`src/rtl/enc_pkg.sv`:
```
// Shared definitions for the encoder event merge path.
//   TS_W_DEF  : default timestamp width (width of the shared free-running counter)
//   STATE_BIT : position of the line-state bit in m_axis_tuser
//   CH_LSB    : lowest bit of the channel-index field in m_axis_tuser
//   wrap_idx  : (base + off) mod n without a divider, valid for base < n and off <= n
package enc_pkg;

    localparam int TS_W_DEF  = 64;
    localparam int STATE_BIT = 0;
    localparam int CH_LSB    = 1;

    function automatic int wrap_idx(input int base, input int off, input int n);
        int s;
        s = base + off;
        if (s >= n) s = s - n;
        return s;
    endfunction

endpackage

```
`src/rtl/enc_rr_arbiter.sv`:
```
// Round-robin arbiter over N_CH requests.
//   clk, reset : system clock, synchronous active-high reset
//   req        : one bit per channel, 1 = channel has a held event
//   advance    : 1 = the grant is consumed this cycle (pointer moves to it)
//   gnt        : one-hot grant, first requester after the pointer
//   gnt_idx    : binary index of the granted channel
//   gnt_any    : 1 = some channel is granted
// The pointer holds the last consumed channel; after reset it sits at N_CH-1
// so channel 0 has first priority.
module enc_rr_arbiter
    import enc_pkg::*;
#(
    parameter  int N_CH = 4,
    localparam int CH_W = $clog2(N_CH)
) (
    input  logic              clk,
    input  logic              reset,
    input  logic [N_CH-1:0]   req,
    input  logic              advance,
    output logic [N_CH-1:0]   gnt,
    output logic [CH_W-1:0]   gnt_idx,
    output logic              gnt_any
);

    logic [CH_W-1:0] ptr;
    logic [CH_W-1:0] cand;

    // Scan ptr+1 .. ptr+N_CH; the first hit wins.
    always_comb begin
        gnt     = '0;
        gnt_idx = '0;
        gnt_any = 1'b0;
        cand    = '0;
        for (int k = 1; k <= N_CH; k++) begin
            cand = CH_W'(wrap_idx(int'(ptr), k, N_CH));
            if (!gnt_any && req[cand]) begin
                gnt_any    = 1'b1;
                gnt[cand]  = 1'b1;
                gnt_idx    = cand;
            end
        end
    end

    // Pointer register
    always_ff @(posedge clk) begin
        if (reset) begin
            ptr <= CH_W'(N_CH - 1);
        end else if (advance && gnt_any) begin
            ptr <= gnt_idx;
        end
    end

endmodule

```
`src/rtl/enc_event_arbiter.sv`:
```
// Merges N_CH encoder-reader event streams into one AXI-Stream.
//   clk, reset      : system clock, synchronous active-high reset
//   enable          : 1 = accept new events, 0 = only drain what is held
//   s_axis_tvalid   : per-channel 1-cycle event pulse (readers ignore ready)
//   s_axis_tdata    : per-channel timestamp, channel i at [i*TS_W +: TS_W]
//   s_axis_tuser    : per-channel line state after the edge
//   m_axis_tdata    : timestamp of the output word
//   m_axis_tuser    : {channel index, line state}
//   m_axis_tvalid   : output word valid
//   m_axis_tready   : downstream ready
//   ovf_clear       : pulse, clears all overflow flags (a same-cycle set wins)
//   overflow        : sticky per-channel "event lost" flags
// Each channel owns a one-entry slot because readers cannot be back-pressured.
// A slot drained by the arbiter in a cycle may accept a new event that same
// cycle, so a steady one-event-per-two-cycles source never drops.
module enc_event_arbiter
    import enc_pkg::*;
#(
    parameter  int N_CH = 4,
    parameter  int TS_W = TS_W_DEF,
    localparam int CH_W = $clog2(N_CH)
) (
    input  logic                 clk,
    input  logic                 reset,
    input  logic                 enable,
    input  logic [N_CH-1:0]      s_axis_tvalid,
    input  logic [N_CH*TS_W-1:0] s_axis_tdata,
    input  logic [N_CH-1:0]      s_axis_tuser,
    output logic [TS_W-1:0]      m_axis_tdata,
    output logic [CH_W:0]        m_axis_tuser,
    output logic                 m_axis_tvalid,
    input  logic                 m_axis_tready,
    input  logic                 ovf_clear,
    output logic [N_CH-1:0]      overflow
);

    logic [N_CH-1:0] slot_full;
    logic [TS_W-1:0] slot_ts [N_CH];
    logic [N_CH-1:0] slot_st;

    logic            out_free;
    logic [N_CH-1:0] gnt;
    logic [CH_W-1:0] gnt_idx;
    logic            gnt_any;
    logic [N_CH-1:0] drain;
    logic [N_CH-1:0] capture;
    logic [N_CH-1:0] drop;
    logic [CH_W:0]   tuser_next;

    // The output register may take a new word when empty or being accepted.
    assign out_free = !m_axis_tvalid || m_axis_tready;

    enc_rr_arbiter #(.N_CH(N_CH)) u_rr (
        .clk     (clk),
        .reset   (reset),
        .req     (slot_full),
        .advance (out_free),
        .gnt     (gnt),
        .gnt_idx (gnt_idx),
        .gnt_any (gnt_any)
    );

    assign drain   = gnt & {N_CH{out_free}};
    assign capture = {N_CH{enable}} & s_axis_tvalid & (~slot_full | drain);
    assign drop    = {N_CH{enable}} & s_axis_tvalid & slot_full & ~drain;

    always_comb begin
        tuser_next                   = '0;
        tuser_next[STATE_BIT]        = slot_st[gnt_idx];
        tuser_next[CH_LSB +: CH_W]   = gnt_idx;
    end

    // Capture stage: slot occupancy and sticky overflow
    always_ff @(posedge clk) begin
        if (reset) begin
            slot_full <= '0;
            overflow  <= '0;
        end else begin
            slot_full <= (slot_full & ~drain) | capture;
            overflow  <= drop | (overflow & ~{N_CH{ovf_clear}});
        end
    end

    // Slot payload is only meaningful while slot_full is set, so it is not reset.
    always_ff @(posedge clk) begin
        for (int i = 0; i < N_CH; i++) begin
            if (capture[i]) begin
                slot_ts[i] <= s_axis_tdata[i*TS_W +: TS_W];
                slot_st[i] <= s_axis_tuser[i];
            end
        end
    end

    // Output stage: registered AXI-Stream word, held while stalled
    always_ff @(posedge clk) begin
        if (reset) begin
            m_axis_tvalid <= 1'b0;
            m_axis_tdata  <= '0;
            m_axis_tuser  <= '0;
        end else if (out_free) begin
            m_axis_tvalid <= gnt_any;
            if (gnt_any) begin
                m_axis_tdata <= slot_ts[gnt_idx];
                m_axis_tuser <= tuser_next;
            end
        end
    end

endmodule
```
`config.mk`:
```
export PLATFORM = ihp-sg13g2
export DESIGN_NAME = enc_event_arbiter
export DESIGN_NICKNAME = d
export VERILOG_FILES = /design/src/rtl/enc_pkg.sv /design/src/rtl/enc_rr_arbiter.sv /design/src/rtl/enc_event_arbiter.sv
export SDC_FILE = /design/constraint.sdc
export NUM_CORES = 1
export LEC_CHECK = 0
export BUFFER_PORTS_ARGS = -buffer_cell sg13g2_buf_4
export CORE_ASPECT_RATIO = 1.2
export CORE_MARGIN = 20
export CORE_UTILIZATION = 35
export CTS_BUF_LIST = sg13g2_buf_4
export DETAILED_ROUTE_END_ITERATION = 6
export PLACE_DENSITY = 0.57
export SYNTH_ARGS = -nofsm -noshare
export SYNTH_HDL_FRONTEND = slang
export SYNTH_HIERARCHICAL = 1
export SYNTH_SLANG_ARGS = --single-unit
```
`constraint.sdc`:
```
create_clock -name clk -period 2.35 [get_ports clk]
set_input_delay 0.235 -clock clk [delete_from_list [all_inputs] [get_ports clk]]
set_output_delay 0.235 -clock clk [all_outputs]
set_load 0.005 [all_outputs]
```
==> impl_metrics.tcl, run 1 <==
set metrics [dict create \
    yosysUniqueCellTypes 28 \
    setup-tns-final_ns 0 \
    die_w_um 296 \
    pre_cts_slack_ns 0.493 \
    p_int_w 0.0121 \
    slew_viol_final 0 \
    grt_pass1_wl_um 94900 \
    dieArea_mm2 0.103 \
    htree_num_levels 4 \
    post_drt_wl_per_cell_um 31.8 \
    syn_area_mm2 0.0276 \
    min_period_over_period_pct 77.3 \
    hpwl_um 49300 \
    powerDensity_mw_per_mm2 368 \
    cp_max_fo 8 \
    r2r_cells 9 \
    rsz0062_at_grt "no" \
    area_growth_pct 45.0 \
    die_h_um 348 \
    arrival_ns 2.14 \
    period_needed_ns 1.82 \
    gr-total-overflow 0 \
    leakage_nw 2690 \
    path_clk_slew_ns 0.05 \
    root_buffer "buf_4" \
    final_core_utilization_pct 51.7 \
    pwr-share-clk_pct 18.7 \
    vias 10400 \
    end_kind "flop" \
    finalHoldViolations 0 \
    sw_frac_of_total_pct 18.0 \
    core_mm2 0.0774 \
    avgSynthCellArea_um2 29.1 \
    viasPerCell 5.08 \
    grt_max_degree 17 \
    setup_violations 0 \
    drcViolationCount 0 \
    power_frac_comb_pct 17.4 \
    num_antenna_cells 0 \
    cts_tree "built" \
    pwr-share-seq_pct 64.0 \
    run_status "finished, violations left" \
    ant_nets 0 \
    min_path_type "in2reg" \
    io_pins 341 \
    initial_utilization_pct 35.7 \
    drt_iter0_markers 519 \
    max_freq_mhz 551 \
    worstSetupPathType "reg2reg" \
    clkSinkCount 338 \
    synthCells 950 \
    cts_made_buffers 76 \
    synth-seq-cells 338 \
    p_sw_w 0.00265 \
    antenna_found_initial 0 \
    num_tap_cells 0 \
    max-vdd-ir-drop_v 0.00495 \
    drt_wl_total_um 64900 \
    ctsResizeCount 0 \
    yosysWarnings 4 \
    final_layout_size_suffix_gt1_share_pct 23.5 \
    tightest_slew_ns 0.438 \
    ys_seq_area_share_pct 60.0 \
    io_buffer_count 340 \
    cp_data_required_time_ns 2.68 \
    violations "max-fanout violations" \
    grt.total_usage_pct 8.25 \
    fin_ws_ns 0.534 \
    drv_fanout 1 \
    dr.pass1.iters 4 \
    clock_latency_ns 0.45 \
    gp_congestion 0.568 \
    rows 80 \
    skew_ns 0.0190 \
    postCtsSetupBuffers 0 \
    maxCapViolations 0 \
    first_global_vias 11900 \
    nets 2282 \
    clk_path_buf_depth 3 \
    slew_headroom_pct 82.5 \
    hold_depth 4 \
    startpoint_type "flop" \
    holdBufCountCts 273 \
]
## cells in the final DEF, fill, tap and decap left out, types with 12 or more instances in the layout
cell type	count
a21o_1	65
and2_1	65
buf_1	77
buf_2	15
buf_4	423
dfrbpq_1	338
dlygate4sd3_1	273
inv_1	31
mux2_1	240
mux2_2	20
mux4_1	65
nand2_1	12
tiehi	338
## final cells by class
cell class,count,area (um2)
fillers,4029,37300
flip-flops and latches,338,16600
repair buffers,712,10200
multi-input cells,535,9390
tie cells,338,2450
clock buffers,81,1180
clock inverters,24,151
inverters,12,65.3
## flip-flops by register name, summed over array words and instances, names as in the netlist
signal,cells
m_axis_tdata,64
u_rr/ptr,2
m_axis_tvalid,1
overflow,4
slot_full,4
slot_ts,256
slot_st,4
m_axis_tuser,3
## worst paths after layout
check                  startpoint  slack (ns)              end
setup / recovery      u_rr/ptr[1]        0.53      overflow[0]
hold reg to reg   m_axis_tuser[2]        0.31  m_axis_tuser[2]
hold / removal             enable        0.08     slot_full[0]
setup reg to reg      u_rr/ptr[1]        0.53      overflow[0]
## power groups by stage
stage | logic, W | registers (W) | clock network [W]
6_report | 0.00256 | 0.00942 | 0.00275
5_1_grt | 0.00275 | 0.00951 | 0.00305
2_1_floorplan | 0.00155 | 0.00936 | 0
3_5_place_dp | 0.00228 | 0.00953 | 0
4_1_cts | 0.00259 | 0.00944 | 0.00280
3_3_place_gp | 0.00226 | 0.00952 | 0
## cells in the mapped netlist (all sizes together)
master    n  area (um2)
dfrbpq  338       16600
or2       2        18.1
nand2b    9        87.1
o21ai     8        72.6
nor2b     6        54.4
nand2    13        98.0
a221oi    2        29.0
and2     65         590
mux4     65        2480
nor2     14         120
nor3      1        9.07
tiehi     2        14.5
mux2    260        4750
a22oi     3        32.5
nand3     6        54.4
a21o     65         826
a21oi    16         172
inv      12        65.3
buf      63        1570
## through the flow
stage                     instance area (um2)  power [W]  instances  hold slack, ns
final                                   40000     0.0147       2040          0.0818
after global routing                    40000     0.0153       2040          0.0420
after CTS                               40000     0.0148       2040          0.0347
after detailed placement                34200     0.0118       1662           0.299
after global placement                  34200     0.0118       1662           0.297
after floorplan                         30000     0.0109       1286           0.285
## cell families after synthesis
group	count (synthesis)	share of synthesized area, %
other	2	0.0526
AOI/OAI and AO/OA	94	4.10
muxes	325	26.2
DFF	338	60.0
and+or+nand+nor	116	3.73
buffers and inverters	75	5.93
## worst max-delay path, stage by stage (launching register included)
cell,delay [ns]
dfrbpq_1,0.20
buf_1,0.17
nand2b_1,0.13
nand2_1,0.07
a221oi_1,0.15
a21oi_2,0.11
nand3_1,0.06
dlygate4sd3_1,0.37
a21oi_1,0.05
dlygate4sd3_1,0.39
## metal layers
| metal | global-route usage (%) | up-vias | routed length (um) |
|---|---|---|---|
| Metal5 | 0 | - | 0 |
| Metal4 | 0.141 | 0 | 845 |
| Metal3 | 13.1 | 94 | 28400 |
| Metal2 | 20.5 | 4647 | 35700 |
| Metal1 | - | 5613 | - |
(Power assumes the default switching activity.)
==> run 2, diff against run 1 <==
Settings changed: ABC_AREA set to 1, PLACE_DENSITY 0.57 to 0.56.
Clock period 2.35 ns to 1.8 ns, I/O delays scaled along.
==> impl_metrics.tcl, run 2 <==
set metrics [dict create \
    yosysWarnings 4 \
    pwr-share-clk_pct 12.8 \
    synthCells 2060 \
    synth_ff_type "dfrbpq_1" \
    crit_top_cell "nand2_2" \
    min_period_over_period_pct 94.7 \
    synth_top_area_share_pct 53.4 \
    fin_ws_ns 0.0953 \
    min_from "enable" \
    powerDensity_mw_per_mm2 626 \
    cp_cell_sequence "buf_8 > inv_8 > nor2_2 > nor2_2 > nand2_1 > nand2_2 > nand2_2 > nand2_1 > nand3_1 > nand2_2 > nand2_2 > nand2_2 > buf_4 > buf_2 > nand3_1 > nand2_1" \
    cp_max_fo 7 \
    tightest_slew_ns 0.310 \
    max-vdd-ir-drop_v 0.0159 \
    layout_common_cells "nand2_1 (927), buf_4 (447), nand3_1 (406)" \
    skew_ns 0.0168 \
    grt_pass1_wl_um 128000 \
    critPathSlowestCell "dfrbpq_2" \
    yosys-top-cells-count "nand2_1 (936), nand3_1 (406), dfrbpq_1 (338)" \
    highest_layer "Metal4" \
    grt.total_usage_pct 9.81 \
    dieArea_mm2 0.114 \
    final_layout_size_suffix_gt1_share_pct 19.4 \
    drt_wl_total_um 86500 \
    cts_made_buffers 79 \
    gr-total-overflow 0 \
    first_global_vias 17600 \
    synth-seq-cells 338 \
    r2r_cells 16 \
    slew_viol_final 0 \
    cp_top_family "simple AND/OR/NAND/NOR gates" \
    die_h_um 366 \
    min_path_type "in2reg" \
    root_buffer "buf_4" \
    drcViolationCount 0 \
    arrival_ns 2.05 \
    synth_largest_area_cell "dfrbpq_1" \
    max_freq_mhz 587 \
    rows 85 \
    period_needed_ns 1.70 \
    synth_most_common_cell "nand2_1" \
    grt_max_degree 17 \
    post_drt_wl_per_cell_um 26.5 \
    worstReg2RegEnd "slot_ts[0][22]" \
    maxCapViolations 0 \
    gp_congestion 0.596 \
    end_kind "flop" \
    dr.pass1.iters 4 \
    rrSetupSlack_ns 0.1 \
    r2r_start "u_rr/ptr[0]" \
    top_regs "slot_ts x256, m_axis_tdata x64" \
    clk_path_buf_depth 3 \
    vias 16400 \
    path_clk_slew_ns 0.04 \
    nets 3496 \
    p_int_w 0.0197 \
    cp_data_required_time_ns 2.14 \
    area_growth_pct 47.3 \
    finalHoldViolations 0 \
    ys_top_cells_by_area "dfrbpq_1 (53%), nand2_1 (22%), nand3_1 (12%), a21oi_1 (2.5%), buf_8 (2.2%)" \
    pre_cts_slack_ns -0.109 \
    metal2_length_um 43500 \
    drt_iter0_markers 680 \
    leakage_nw 2930 \
    htree_num_levels 4 \
    slew_headroom_pct 87.7 \
    dr_wl_metal3_um 41600 \
    top_register "slot_ts" \
    clock_latency_ns 0.47 \
    setup_violations 0 \
    sw_frac_of_total_pct 31.0 \
    violations "max-fanout violations" \
    ant_nets 0 \
    num_antenna_cells 0 \
    hpwl_um 68200 \
    hold_ws_ns 0.102 \
    viasPerCell 5.04 \
    clkSinkCount 338 \
    largest_reg_flops 256 \
    run_status "finished, violations left" \
    io_buffer_count 340 \
    num_tap_cells 0 \
    min_to "slot_ts[2][22]" \
    critPathBufInv 4 \
    power_frac_comb_pct 39.7 \
    cts_tree "built" \
    initial_utilization_pct 35.6 \
    drv_fanout 1 \
    rsz0062_at_grt "yes" \
    io_pins 341 \
    startpoint_type "flop" \
    layout_commonest_cell "nand2_1" \
    die_w_um 312 \
    syn_area_mm2 0.0310 \
    p_sw_w 0.00887 \
    antenna_found_initial 1 \
    ys_seq_area_share_pct 53.4 \
    hold_depth 5 \
    worstSetupPathType "reg2reg" \
    yosysUniqueCellTypes 25 \
    routed-wl-metal4_um 1450 \
    critPathMaxStageDelay_ns 0.21 \
    avgSynthCellArea_um2 15.1 \
    core_mm2 0.0871 \
    pwr-share-seq_pct 47.5 \
]
[run 2: changes by cell type after synthesis, sizes merged, moves of 12 or more]
cell	change
and2	-64
buf	+90
nand2b	+56
a21oi	+68
nand3	+400
mux4	-65
a21o	-65
nand2	+946
mux2	-260
inv	+12
[run 2: worst max path at each step]
| stage | startpoint | end | slack [ns] | depth (start not counted) |
|---|---|---|---|---|
| finish | u_rr/ptr[0] | slot_ts[0][22] | 0.1 | 16 |
| global route | u_rr/ptr[0] | slot_ts[0][13] | -0.09 | 16 |
| CTS | u_rr/ptr[0] | slot_ts[0][19] | 0.005 | 16 |
| detailed placement | u_rr/ptr[0] | slot_ts[0][22] | -0.11 | 15 |
| global placement | u_rr/ptr[0] | slot_ts[0][20] | -0.03 | 15 |
| floorplan | u_rr/ptr[0] | m_axis_tdata[0] | 0.35 | 16 |
[run 2: stage by stage]
step           area, um2  setup TNS (ns)  utilization [%]  total power (W)  std cells
2_1_floorplan      33500               0                -           0.0196       2396
3_3_place_gp       39300          -0.123             45.1           0.0242       2857
3_5_place_dp       39300           -2.19             45.1           0.0243       2857
4_1_cts            45200               0             51.9           0.0284       3245
5_1_grt            45700           -4.53             52.4           0.0304       3261
6_report           45700               0             52.4           0.0286       3261
[run 2: routing by layer]
metal / GRT usage [%] / up-vias
Metal1: - / 8946
Metal2: 22.7 / 7266
Metal5: 0 / -
Metal4: 0.0712 / 0
Metal3: 17.0 / 211
[run 2: area by class of cell]
cell class,count,area (um2)
fillers,4911,41500
flip-flops and latches,338,16600
repair buffers,903,12700
multi-input cells,1543,12400
tie cells,338,2450
clock buffers,81,1180
clock inverters,34,201
inverters,24,160
[run 2: tightest hold or removal path: stages]
cell and delay, ns:
buf_4 0.07, nand2_2 0.04, inv_2 0.11, nand3_1 0.08, nand2_1 0.04
[run 2: power by group through the flow]
| stage | registers, W | logic (W) | clock network [W] |
|---|---|---|---|
| 5_1_grt | 0.0137 | 0.0126 | 0.00404 |
| 2_1_floorplan | 0.0134 | 0.00626 | 0 |
| 4_1_cts | 0.0136 | 0.0111 | 0.00371 |
| 3_5_place_dp | 0.0137 | 0.0106 | 0 |
| 3_3_place_gp | 0.0137 | 0.0105 | 0 |
| 6_report | 0.0136 | 0.0113 | 0.00367 |
[run 2: what timing repair did]
action | 4_1_cts | 5_1_grt
endpoints found under the setup margin | 108 | 318
resized for setup | 10 | 80
hold endpoints to repair | 271 | 0
setup buffers | 2 | 17
pin swaps | 1 | 13
hold buffers | 271 | 0
[run 2: cells by family (layout without fill, tap and decap cells)]
logic type,after synthesis,in the layout,share of synthesized area (%)
AO/OA/AOI/OAI,86,86,2.52
XOR/XNOR,2,2,0.0936
buffers and inverters,177,1042,6.67
flip-flops,338,338,53.4
other,2,338,0.0468
AND/OR/NAND/NOR,1455,1455,37.3
